==> config.mk <==
export PLATFORM = asap7
export DESIGN_NAME = mac_stream_sched
export DESIGN_NICKNAME = d
export VERILOG_FILES = /design/src/rtl/mac_stream_sched.sv
export SDC_FILE = /design/constraint.sdc
export NUM_CORES = 1
export LEC_CHECK = 0
export BUFFER_PORTS_ARGS = -buffer_cell BUFx4_ASAP7_75t_R
export CORE_UTILIZATION = 45
export CORNER = TC
export DETAILED_ROUTE_END_ITERATION = 8
export PLACE_DENSITY = 0.59
export SLEW_MARGIN = 20
export SYNTH_ARGS = -nofsm -noshare
export SYNTH_HDL_FRONTEND = slang
export SYNTH_SLANG_ARGS = --single-unit
export TNS_END_PERCENT = 20
==> constraint.sdc <==
# times in ps, capacitances in fF
create_clock -name clk -period 1810 [get_ports clk]
set_clock_uncertainty 5 [all_clocks]
set_input_delay 90.5 -clock clk [delete_from_list [all_inputs] [get_ports clk]]
set_output_delay 90.5 -clock clk [all_outputs]
set_load 1 [all_outputs]
==> src/rtl/mac_stream_sched.sv <==
// Streams a stored J-word vector I times, pairing each beat with its row of mask bits,
// and waits for the downstream MAC to return a result between passes.
module mac_stream_sched #(
  parameter int unsigned J = 14,
  parameter int unsigned I = 7,
  parameter int unsigned A = 2,
  localparam int unsigned N  = I * J,
  localparam int unsigned AW = (N > 1) ? $clog2(N) : 1
) (
  input  logic          clk,
  input  logic          rst,
  input  logic [31:0]   vec_in,
  input  logic          vec_in_valid,
  input  logic          vec_in_last,
  input  logic          m_wr_en,
  input  logic [AW-1:0] m_wr_addr,
  input  logic [A-1:0]  m_wr_data,
  input  logic          start,
  input  logic          abort,
  input  logic          beta_tvalid,
  output logic [31:0]   vinput,
  output logic          vinput_tvalid,
  output logic          vinput_tlast,
  output logic [A-1:0]  M_row,
  output logic          M_row_tvalid,
  output logic          M_row_tlast,
  output logic          busy,
  output logic          done,
  output logic          vec_loaded
);

  localparam int unsigned KW = (J > 1) ? $clog2(J) : 1;
  localparam int unsigned PW = (I > 1) ? $clog2(I) : 1;
  localparam logic [KW-1:0] KLast = KW'(J - 1);
  localparam logic [PW-1:0] PLast = PW'(I - 1);

  typedef enum logic [1:0] {StIdle, StStream, StWait, StDone} state_e;

  state_e        state_q;
  logic [31:0]   vec_mem  [J];
  logic [A-1:0]  mask_mem [N];
  logic [KW-1:0] wptr_q, k_q, beat_k;
  logic [PW-1:0] pass_q, beat_p;
  logic [AW-1:0] beat_addr;
  logic          vec_loaded_q, drop_q;
  logic [31:0]   vinput_q;
  logic [A-1:0]  m_row_q;
  logic          tvalid_q, tlast_q;
  logic          vec_we, mask_we;

  // drop_q marks an overlong load: words after J-1 are discarded until vec_in_last.
  assign vec_we  = (state_q == StIdle) && vec_in_valid && !drop_q;
  assign mask_we = (state_q == StIdle) && m_wr_en && (32'(m_wr_addr) < N);

  always_ff @(posedge clk) begin
    if (vec_we) begin
      vec_mem[wptr_q] <= vec_in;
    end
    if (mask_we) begin
      mask_mem[m_wr_addr] <= m_wr_data;
    end
  end

  // Coordinates of the beat that would be issued on the next edge.
  always_comb begin
    beat_p = pass_q;
    beat_k = '0;
    case (state_q)
      StStream: beat_k = (k_q == KLast) ? k_q : k_q + 1'b1;
      StWait:   beat_p = (pass_q == PLast) ? pass_q : pass_q + 1'b1;
      default:  beat_p = '0;
    endcase
  end

  assign beat_addr = AW'(32'(beat_p) * J + 32'(beat_k));

  always_ff @(posedge clk or posedge rst) begin
    if (rst) begin
      state_q      <= StIdle;
      wptr_q       <= '0;
      k_q          <= '0;
      pass_q       <= '0;
      vec_loaded_q <= 1'b0;
      drop_q       <= 1'b0;
      vinput_q     <= '0;
      m_row_q      <= '0;
      tvalid_q     <= 1'b0;
      tlast_q      <= 1'b0;
    end else begin
      if (vec_we) begin
        if (wptr_q == '0) begin
          vec_loaded_q <= 1'b0;
        end
        if (wptr_q == KLast) begin
          vec_loaded_q <= 1'b1;
          wptr_q       <= '0;
          drop_q       <= !vec_in_last;
        end else if (vec_in_last) begin
          wptr_q <= '0;
        end else begin
          wptr_q <= wptr_q + 1'b1;
        end
      end else if ((state_q == StIdle) && vec_in_valid && vec_in_last) begin
        drop_q <= 1'b0;
      end

      if (abort) begin
        state_q  <= StIdle;
        tvalid_q <= 1'b0;
        tlast_q  <= 1'b0;
      end else begin
        case (state_q)
          StIdle: begin
            if (start && vec_loaded_q) begin
              state_q  <= StStream;
              pass_q   <= '0;
              k_q      <= '0;
              drop_q   <= 1'b0;
              vinput_q <= vec_mem[beat_k];
              m_row_q  <= mask_mem[beat_addr];
              tvalid_q <= 1'b1;
              tlast_q  <= (beat_k == KLast);
            end
          end
          StStream: begin
            if (k_q == KLast) begin
              state_q  <= StWait;
              tvalid_q <= 1'b0;
              tlast_q  <= 1'b0;
            end else begin
              k_q      <= beat_k;
              vinput_q <= vec_mem[beat_k];
              m_row_q  <= mask_mem[beat_addr];
              tvalid_q <= 1'b1;
              tlast_q  <= (beat_k == KLast);
            end
          end
          StWait: begin
            if (beta_tvalid) begin
              if (pass_q == PLast) begin
                state_q <= StDone;
              end else begin
                state_q  <= StStream;
                pass_q   <= beat_p;
                k_q      <= '0;
                vinput_q <= vec_mem[beat_k];
                m_row_q  <= mask_mem[beat_addr];
                tvalid_q <= 1'b1;
                tlast_q  <= (beat_k == KLast);
              end
            end
          end
          StDone:  state_q <= StIdle;
          default: state_q <= StIdle;
        endcase
      end
    end
  end

  assign vinput        = vinput_q;
  assign vinput_tvalid = tvalid_q;
  assign vinput_tlast  = tlast_q;
  assign M_row         = m_row_q;
  assign M_row_tvalid  = tvalid_q;
  assign M_row_tlast   = tlast_q;
  assign busy          = (state_q != StIdle);
  assign done          = (state_q == StDone);
  assign vec_loaded    = vec_loaded_q;

endmodule

==> summary.md, run 1 <==
| Metric | Value |
|---|---|
| H-tree depth | `2` |
| Initial Util | `0.4530` |
| CORE AREA | `1053 um2` |
| FF+latch count, synth | `695` |
| Ys Warns | `1` |
| Row count | `120` |
| Fmax | `1.242 GHz` |
| Post-DR wirelength/cell | `2.695 um` |
| Final Util | `0.4717` |
| Switch Pwr | `0.5890 mW` |
| Synth Instances | `3,748` |
| Compound-Gate Fraction of Synth Area | `0.2212` |
| Root Buffer Master | `BUFx8` |
| 1st-pass router iterations | `4` |
| Slew Viols, Final | `0` |
| Yosys cell types | `40` |
| Slew margin rel. | `0.06360` |
| Pin count of the biggest net entering global routing | `153` |
| Final Cycle Share | `0.4447` |
| Internal power | `1.414 mW` |
| Status | `complete, no violations` |
| Iter 0 DRT Violations | `679` |
| Critical R2R Launch | `state_q[0]` |
| Ant diodes | `0` |
| Final setup TNS | `0 ps` |
| Share of layout cells above drive strength 1 | `0.2759` |
| Simple-gate share of the synthesized area | `0.2837` |
| Design Power | `2.003 mW` |
| Final Setup Violations | `0` |
| Synthesized area per cell | `0.1273 um2` |
| Comb pwr share | `0.375` |
| Hold_buf cts | `0` |
| PostCTS Resize Cnt | `0` |
| Adder-Cell Fraction of Synth Area | `0.0008556` |
| Clk buf depth | `3` |
| Die X-Extent | `34.56 um` |
| Flop pwr share | `0.442` |
| Yosys top cell by area | `DFFHQNx1` |
| HP Class | `in -> reg` |
| Net Sw Frac | `0.2940` |
| Number of CTS-inserted buffers | `40` |
| CP Data Arrival Time | `874 ps` |
| Nets | `3,701` |
| Largest family of logic cells by synthesized area | `simple AND/OR/NAND/NOR gates` |
| IO buf count | `89` |
| Hpwl dp | `5803 um` |
| RSZ-0062 raised after global routing | `false` |
| Clock share of power | `0.183` |
| Later-pin clock latency in the skew report | `101 ps` |
| # IOs | `90` |
| Fin. Hold Viols | `0` |
| Via-to-Cell Ratio | `7.893` |
| Vias in the first global route | `27,730` |
| Hold path startpoint | `beta_tvalid` |
| Synthesized area | `477.2 um2` |
| Fin worst setup slack | `1005 ps` |
| Critical path fanouts, max | `37` |
| Drt drc | `0` |
| Pwr dens | `4032 nW/um2` |
| Routed vias | `31,440` |
| Register area share after synthesis | `0.4341` |
| Xor/xnor share of the synthesized area | `0.002414` |
| CTS tree | `done` |
| GRT Resource Usage Total | `0.1052` |
| GP Congestion | `0.5593` |
| First-pass GRT wire length | `15,970 um` |
| Slew @ Worst Pin | `299.6 ps` |
| Final ANT Viol Nets | `0` |
| Setup crit start | `state_q[0]` |
| Crit path kind | `reg -> reg` |
| Max VDD drop | `1777 uV` |
| Total gr overflow | `0` |
| CP endpoint kind | `flop` |
| Max-cap violations | `0` |
| WL final | `10,730 um` |
| Worst EP required | `1879 ps` |
| Layout Area Growth over Synthesis | `4.119%` |
| Lkg Pwr | `453.8 nW` |
| Worst-path clk slew | `18 ps` |
| Share of Yosys cell area claimed by the top area cell type | `0.3936` |
| Startpoint Class | `flop` |
| Die ar. | `1195 um2` |
| Clock sinks | `695` |
| Synth top area cells | `DFFHQNx1, AO21x1, NOR2x1` |
| Die height | `34.56 um` |
| Min cycle time layout | `804.9 ps` |
| DP Worst Slack | `1015 ps` |
| Post-CTS Repair Setup Buffers | `0` |
-- synth_stat cells (all sizes together) --
master	n
AO21	689
DFFHQN	644
NOR2	520
AND2	450
BUF	312
NAND2	209
OA21	189
OR3	186
OA211	142
AND3	120
INV	100
DFFASRHQN	51
AOI21	22
OAI21	21
OR4	21
OR2	17
AND4	7
AO32	7
OA33	7
AND5	6
XNOR2	5
AO221	3
AOI211	3
AOI221	2
FA	2
NOR3	2
OA22	2
OAI22	2
XOR2	2
AOI22	1
OA221	1
OA31	1
OR5	1
TIEHI	1
-- power by group through the flow --
stage,combinational [mW],clock [mW],sequential (mW)
2_1_floorplan,0.683,0,0.886
3_3_place_gp,0.744,0,0.903
3_5_place_dp,0.746,0,0.902
4_1_cts,0.750,0.371,0.887
5_1_grt,0.788,0.384,0.896
6_report,0.750,0.367,0.886
-- cell families after synthesis --
kind of cell,after synthesis
flops,695
fa+ha+maj,2
simple gates,1539
other cells,1
compound gates,1092
buf+inv,412
xor+xnor,7
-- critical path, stage by stage (launching register included) --
cell         delay (ps)
DFFASRHQNx1         109
INVx2                30
NAND2x1              46
AO21x2               89
NOR2x1               44
FAx1                 60
BUFx3                64
INVx1               114
OR3x1                56
OA211x2              36
OR3x1                29
OA211x2              35
AO221x1              32
AOI221x1             15
-- final timing paths --
check	to	slack [ps]	depth (start not counted)
max in group asynchronous	vinput[21]	1695	3
min	state_q[1]	19	3
min reg2reg	M_row_tvalid	51	1
max	M_row[1]	1005	13
max reg2reg	M_row[1]	1005	13
min in group asynchronous	wptr_q[3]	47	3
-- routing by layer --
| metal | vias up | track usage | share of wire | wire length [um] |
|---|---|---|---|---|
| M7 | - | 0 | 0 | 0 |
| M5 | 0 | 0.01609 | 0.020 | 212 |
| M2 | 17760 | 0.2728 | 0.45 | 4824 |
| M1 | 12280 | - | - | - |
| M6 | 0 | 0 | 0 | 0 |
| M3 | 1272 | 0.2083 | 0.47 | 4999 |
| M4 | 120 | 0.01570 | 0.065 | 696 |
-- flip-flops by register name (all words and copies together) (netlist names) --
register      cells
M_row             2
M_row_tlast       1
M_row_tvalid      1
drop_q            1
k_q               4
mask_mem        196
pass_q            3
state_q           2
vec_loaded        1
vec_mem         448
vinput           32
wptr_q            4
-- layout by cell type (no fill, tap or decap), drive strengths merged, types with 120 or more instances in the layout --
| cell | netlist | layout |
|---|---|---|
| AO21 | 689 | 689 |
| DFFHQN | 644 | 644 |
| NOR2 | 520 | 520 |
| AND2 | 450 | 450 |
| NAND2 | 209 | 209 |
| BUF | 312 | 190 |
| OA21 | 189 | 189 |
| OR3 | 186 | 186 |
| OA211 | 142 | 142 |
| AND3 | 120 | 120 |
-- layout make-up --
cell class                 count  area, um2
fill                        5509      556.4
multi-input combinational   2640      242.5
sequential                   695      207.1
clock buffer                  68      17.41
timing repair buffer         122      13.25
tap                          301      8.777
inverter                     100      4.461
tie                           51      2.231
clock inverter                 6      1.050
-- per-stage QoR --
step | cell area [um2] | hold WS, ps | instances
2_1_floorplan | 479.3 | 49.69 | 3798
3_5_place_dp | 477.9 | 51.82 | 3908
5_1_grt | 496.8 | 12.63 | 3983
4_1_cts | 496.4 | 12.46 | 3982
6_report | 496.8 | 19.45 | 3983
3_3_place_gp | 477.9 | 51.39 | 3908
No activity file was read; power rests on OpenSTA's default activity.
==> run 2: changes to the inputs <==
- clock period: 1810 -> 760 ps (I/O delays scaled with it)
==> run 2 against run 1 <==
Net effect: sequential share of layout area fell by 0.46 points; sequential power up 140%; clock power up 120%; flip-flop and latch count is the same; combinational power up 140%; worst hold slack got worse by 12 ps; critical path depth is 2 higher.
==> summary.md, run 2 (synthesized netlist as in run 1, its figures left out) <==
| Metric | Value |
|---|---|
| Status | `complete, no violations` |
| Iter 0 DRT Violations | `789` |
| Register area | `207.1 um2` |
| Fmax | `1.540 GHz` |
| Most common cell after layout, fill and taps aside | `AO21x1` |
| Final ANT Viol Nets | `0` |
| Fin. Hold Viols | `0` |
| GRT Resource Usage Total | `0.1072` |
| CP Data Arrival Time | `718 ps` |
| Routed vias | `31,820` |
| Drt drc | `0` |
| Pwr dens | `9384 nW/um2` |
| Clk buf depth | `3` |
| Slew margin rel. | `0.06688` |
| Row count | `120` |
| # fillers | `5,598` |
| Startpoint Class | `flop` |
| Final setup TNS | `0 ps` |
| Root Buffer Master | `BUFx8` |
| Worst EP required | `829 ps` |
| Pin count of the biggest net entering global routing | `125` |
| CP endpoint kind | `flop` |
| CP max stage delay | `103 ps` |
| Most common cell on crit path | `INVx1` |
| Biggest register | `vec_mem` |
| Final Cycle Share | `0.8543` |
| WL final | `10,950 um` |
| PostCTS Resize Cnt | `0` |
| Design Power | `4.714 mW` |
| Slew Viols, Final | `0` |
| Final Setup Violations | `0` |
| Critical path fanouts, max | `14` |
| Initial Util | `0.4530` |
| H-tree depth | `2` |
| Die height | `34.56 um` |
| Crit path kind | `reg -> reg` |
| Lkg Pwr | `460.3 nW` |
| Layout Area Growth over Synthesis | `5.271%` |
| Clock sinks | `695` |
| Vias in the first global route | `27,940` |
| Worst-path clk slew | `21 ps` |
| Largest register FFs | `448` |
| First-pass GRT wire length | `16,290 um` |
| Hold EP | `M_row_tvalid` |
| Die ar. | `1195 um2` |
| Max-cap violations | `0` |
| CORE AREA | `1053 um2` |
| Ant diodes | `0` |
| R2R depth | `15` |
| 1st-pass router iterations | `4` |
| Cells along the critical path | `INVx1 > NAND2x1 > OA21x2 > XOR2x2 > FAx1 > INVx1 > FAx1 > BUFx3 > AND2x2 > OA211x2 > INVx1 > AND4x1 > OAI21x1 > AOI211x1 > OA31x2` |
| IO buf count | `89` |
| Share of layout cells above drive strength 1 | `0.2936` |
| HP Class | `in -> reg` |
| Later-pin clock latency in the skew report | `98 ps` |
| Commonest non-fill, non-tap cells in the layout | `AO21x1, DFFHQNx1, NOR2x1, AND2x2, NAND2x1` |
| CTS tree | `done` |
| R2R Path End | `M_row[0]` |
| # IOs | `90` |
| Number of CTS-inserted buffers | `40` |
| Via-to-Cell Ratio | `7.808` |
| Hold depth | `5` |
| Max VDD drop | `4856 uV` |
| Min cycle time layout | `649.3 ps` |
| Die X-Extent | `34.56 um` |
| Critical R2R Launch | `state_q[1]` |
| Post-DR wirelength/cell | `2.686 um` |
| Area taken by multi-input logic gates | `242.5 um2` |
| RSZ-0062 raised after global routing | `false` |
| Nets | `3,795` |
| Slew @ Worst Pin | `298.6 ps` |
| Setup crit start | `state_q[1]` |
| GP Congestion | `0.5593` |
| Hpwl dp | `6060 um` |
| Hold path startpoint | `abort` |
| Total gr overflow | `0` |
| Worst R2R Setup Slack | `111 ps` |
| Slowest-stage cell, CP | `DFFASRHQNx1` |
[run 2: worst max path at each step]
stage / cells past startpoint / slack (ps) / end
CTS: 14 / 116 / M_row[0]
finish: 15 / 111 / M_row[0]
global route: 13 / 86 / M_row[1]
detailed placement: 13 / 121 / M_row[1]
global placement: 13 / 122 / M_row[1]
floorplan: 18 / 137 / M_row[0]
[run 2: cell type report]
class,instances,area share
multi-input combinational,2640,0.4828
sequential,695,0.4123
timing repair buffer,216,0.04215
clock buffer,64,0.03019
tap,301,0.01747
inverter,100,0.008882
tie,51,0.004441
clock inverter,8,0.001742
[run 2: power by group]
group | switching (mW) | internal, mW
logic | 0.743 | 1.07
clock network | 0.385 | 0.413
registers | 0.277 | 1.83
total | 1.41 | 3.31
[run 2: worst max-delay path, delay by kind of cell (launching register included)]
family	cells	cell delay [ps]
DFF	1	103
buffers and inverters	4	111
xor gates and xnor gates	1	31
and+or+nand+nor	3	110
AOI/OAI and AO/OA	5	139
adders and majority gates	2	121
[run 2: routing by layer]
layer	vias to the layer above	global-route usage	wire length [um]	share of wire
M6	0	0	0	0
M1	12470	-	-	-
M7	-	0	0	0
M3	1311	0.2092	5062	0.46
M5	0	0.01496	194	0.018
M4	127	0.01733	746	0.068
M2	17910	0.2816	4943	0.45
[run 2: through the flow]
step / util / hold slack (ps) / cells / setup slack (ps) / instance area (um2)
global route: 0.4769 / 2.406 / 4075 / 85.80 / 502.3
CTS: 0.4761 / 0.1542 / 4071 / 116.1 / 501.4
detailed placement: 0.4556 / 52.09 / 3924 / 121.3 / 479.9
global placement: 0.4556 / 51.58 / 3924 / 122.0 / 479.9
finish: 0.4769 / 7.126 / 4075 / 110.7 / 502.3
floorplan: - / 41.20 / 3798 / 136.8 / 479.3
[run 2: timing repair]
item                      4_1_cts  5_1_grt
setup buffers                   0        0
hold endpoints to repair      471       14
hold buffers                   75        2
==> run 3: changes to the inputs <==
- clock period: 760 -> 810 ps (I/O delays scaled with it)
==> run 3 against run 2 <==
Net effect: design area rose by 0.27%; cell count is the same; non-clock buffer count decreased by 1; highest routed layer unchanged; critical endpoint is now M_row[1].
==> summary.md, run 3 (synthesized netlist as in run 1, its figures left out) <==
| Metric | Value |
|---|---|
| Status | `complete, no violations` |
| Comb pwr share | `0.378` |
| Worst hold slack | `8.585 ps` |
| Fin. Hold Viols | `0` |
| Post-DR wirelength/cell | `2.672 um` |
| Root Buffer Master | `BUFx8` |
| Largest register FFs | `448` |
| Row count | `120` |
| Vias in the first global route | `27,600` |
| Startpoint Class | `flop` |
| Flop pwr share | `0.443` |
| 1st-pass router iterations | `4` |
| Fmax | `1.496 GHz` |
| GRT Resource Usage Total | `0.1062` |
| CP Data Arrival Time | `739 ps` |
| Biggest register | `vec_mem` |
| Number of CTS-inserted buffers | `40` |
| WL final | `10,890 um` |
| PostCTS Resize Cnt | `0` |
| Crit path kind | `reg -> reg` |
| Max-cap violations | `0` |
| Internal power | `3.149 mW` |
| # IOs | `90` |
| CP endpoint kind | `flop` |
| Die X-Extent | `34.56 um` |
| Clock share of power | `0.179` |
| Switch Pwr | `1.323 mW` |
| Worst-path clk slew | `17 ps` |
| IO buf count | `89` |
| Final Util | `0.4782` |
| Via-to-Cell Ratio | `7.870` |
| Post-CTS Repair Setup Buffers | `0` |
| Final setup TNS | `0 ps` |
| Hpwl dp | `5837 um` |
| Pwr dens | `8878 nW/um2` |
| Drt drc | `0` |
| Final Setup Violations | `0` |
| Initial Util | `0.4530` |
| Pin count of the biggest net entering global routing | `125` |
| Later-pin clock latency in the skew report | `101 ps` |
| GP Congestion | `0.5592` |
| Slew Viols, Final | `0` |
| Most common cell after layout, fill and taps aside | `AO21x1` |
| Min cycle time layout | `668.6 ps` |
| Total gr overflow | `0` |
| Net Sw Frac | `0.2957` |
| Ant diodes | `0` |
| Routed vias | `32,070` |
| CTS tree | `done` |
| Die height | `34.56 um` |
| Clk buf depth | `3` |
| Final Cycle Share | `0.8254` |
| Share of layout cells above drive strength 1 | `0.2936` |
| Worst EP required | `881 ps` |
| H-tree depth | `2` |
| HP Class | `in -> reg` |
| Slew margin rel. | `0.1610` |
| # fillers | `5,462` |
| Design Power | `4.472 mW` |
| Lkg Pwr | `461.7 nW` |
| Die ar. | `1195 um2` |
| Commonest non-fill, non-tap cells in the layout | `AO21x1, DFFHQNx1, NOR2x1, AND2x2, NAND2x1` |
| Slew @ Worst Pin | `268.5 ps` |
| Final ANT Viol Nets | `0` |
| Clock sinks | `695` |
| RSZ-0062 raised after global routing | `false` |
| Critical path fanouts, max | `15` |
| CORE AREA | `1053 um2` |
| Max VDD drop | `4390 uV` |
| Layout Area Growth over Synthesis | `5.558%` |
| First-pass GRT wire length | `16,130 um` |
| Iter 0 DRT Violations | `669` |
| Nets | `3,794` |
==> run 3: cell types whose count changed in the layout (fill, tap and decap cells not counted), sizes merged <==
cell / delta
INV: -3
BUF: +2
CKINVDC: +1
==> run 3: worst max-delay path, stage by stage, from the launching register on <==
cell	delay, ps
DFFASRHQNx1	109
INVx2	30
NAND2x1	46
OA22x2	49
XOR2x2	35
FAx1	23
INVx1	18
FAx1	122
INVx1	70
AND3x1	46
AOI21x1	12
OA33x2	37
AND4x1	20
AOI221x1	15
==> run 3: power by group through the flow <==
stage          Sequential, mW  Clock, mW  Combinational [mW]
2_1_floorplan            1.98          0                1.52
3_3_place_gp             2.02          0                1.67
3_5_place_dp             2.02          0                1.68
4_1_cts                  1.98      0.809                1.69
5_1_grt                  2.00      0.838                1.77
6_report                 1.98      0.801                1.69
==> run 3: stage by stage <==
step	instances	cell area, um2	worst slack, ps
floorplan	3798	479.3	186.8
global placement	3918	479.3	160.6
detailed placement	3918	479.3	153.1
CTS	4071	502.9	149.6
global route	4075	503.7	118.6
finish	4075	503.7	141.4
==> run 3: path summary, 6_finish.rpt <==
kind,cells past startpoint,end,slack (ps),start
setup / recovery,13,M_row[1],141,state_q[0]
hold / removal,5,drop_q,9,vec_in_valid
setup reg to reg,13,M_row[1],141,state_q[0]
hold reg to reg,1,M_row_tvalid,52,M_row_tvalid
max in group asynchronous,7,vinput[18],707,rst
min in group asynchronous,6,drop_q,13,rst
==> run 3: metal layers <==
metal / global-route usage / vias to the layer above / routed length, um
M1: - / 12470 / -
M7: 0 / - / 0
M5: 0.01410 / 0 / 177
M6: 0 / 0 / 0
M2: 0.2841 / 18090 / 4983
M3: 0.2052 / 1394 / 4991
M4: 0.01518 / 121 / 736
==> run 3: final cells by class <==
cell class / count / area, um2 / area share
clock buffer: 67 / 16.71 / 0.03317
clock inverter: 6 / 1.094 / 0.002171
inverter: 100 / 4.461 / 0.008858
multi-input combinational: 2640 / 242.5 / 0.4815
sequential: 695 / 207.1 / 0.4112
tap: 301 / 8.777 / 0.01743
tie: 51 / 2.231 / 0.004429
timing repair buffer: 215 / 20.78 / 0.04125
==> run 3: repair_timing <==
| action | CTS | global route |
|---|---|---|
| endpoints found under the setup margin | 0 | 0 |
| hold buffers | 80 | 2 |
| hold endpoints to repair | 496 | 8 |
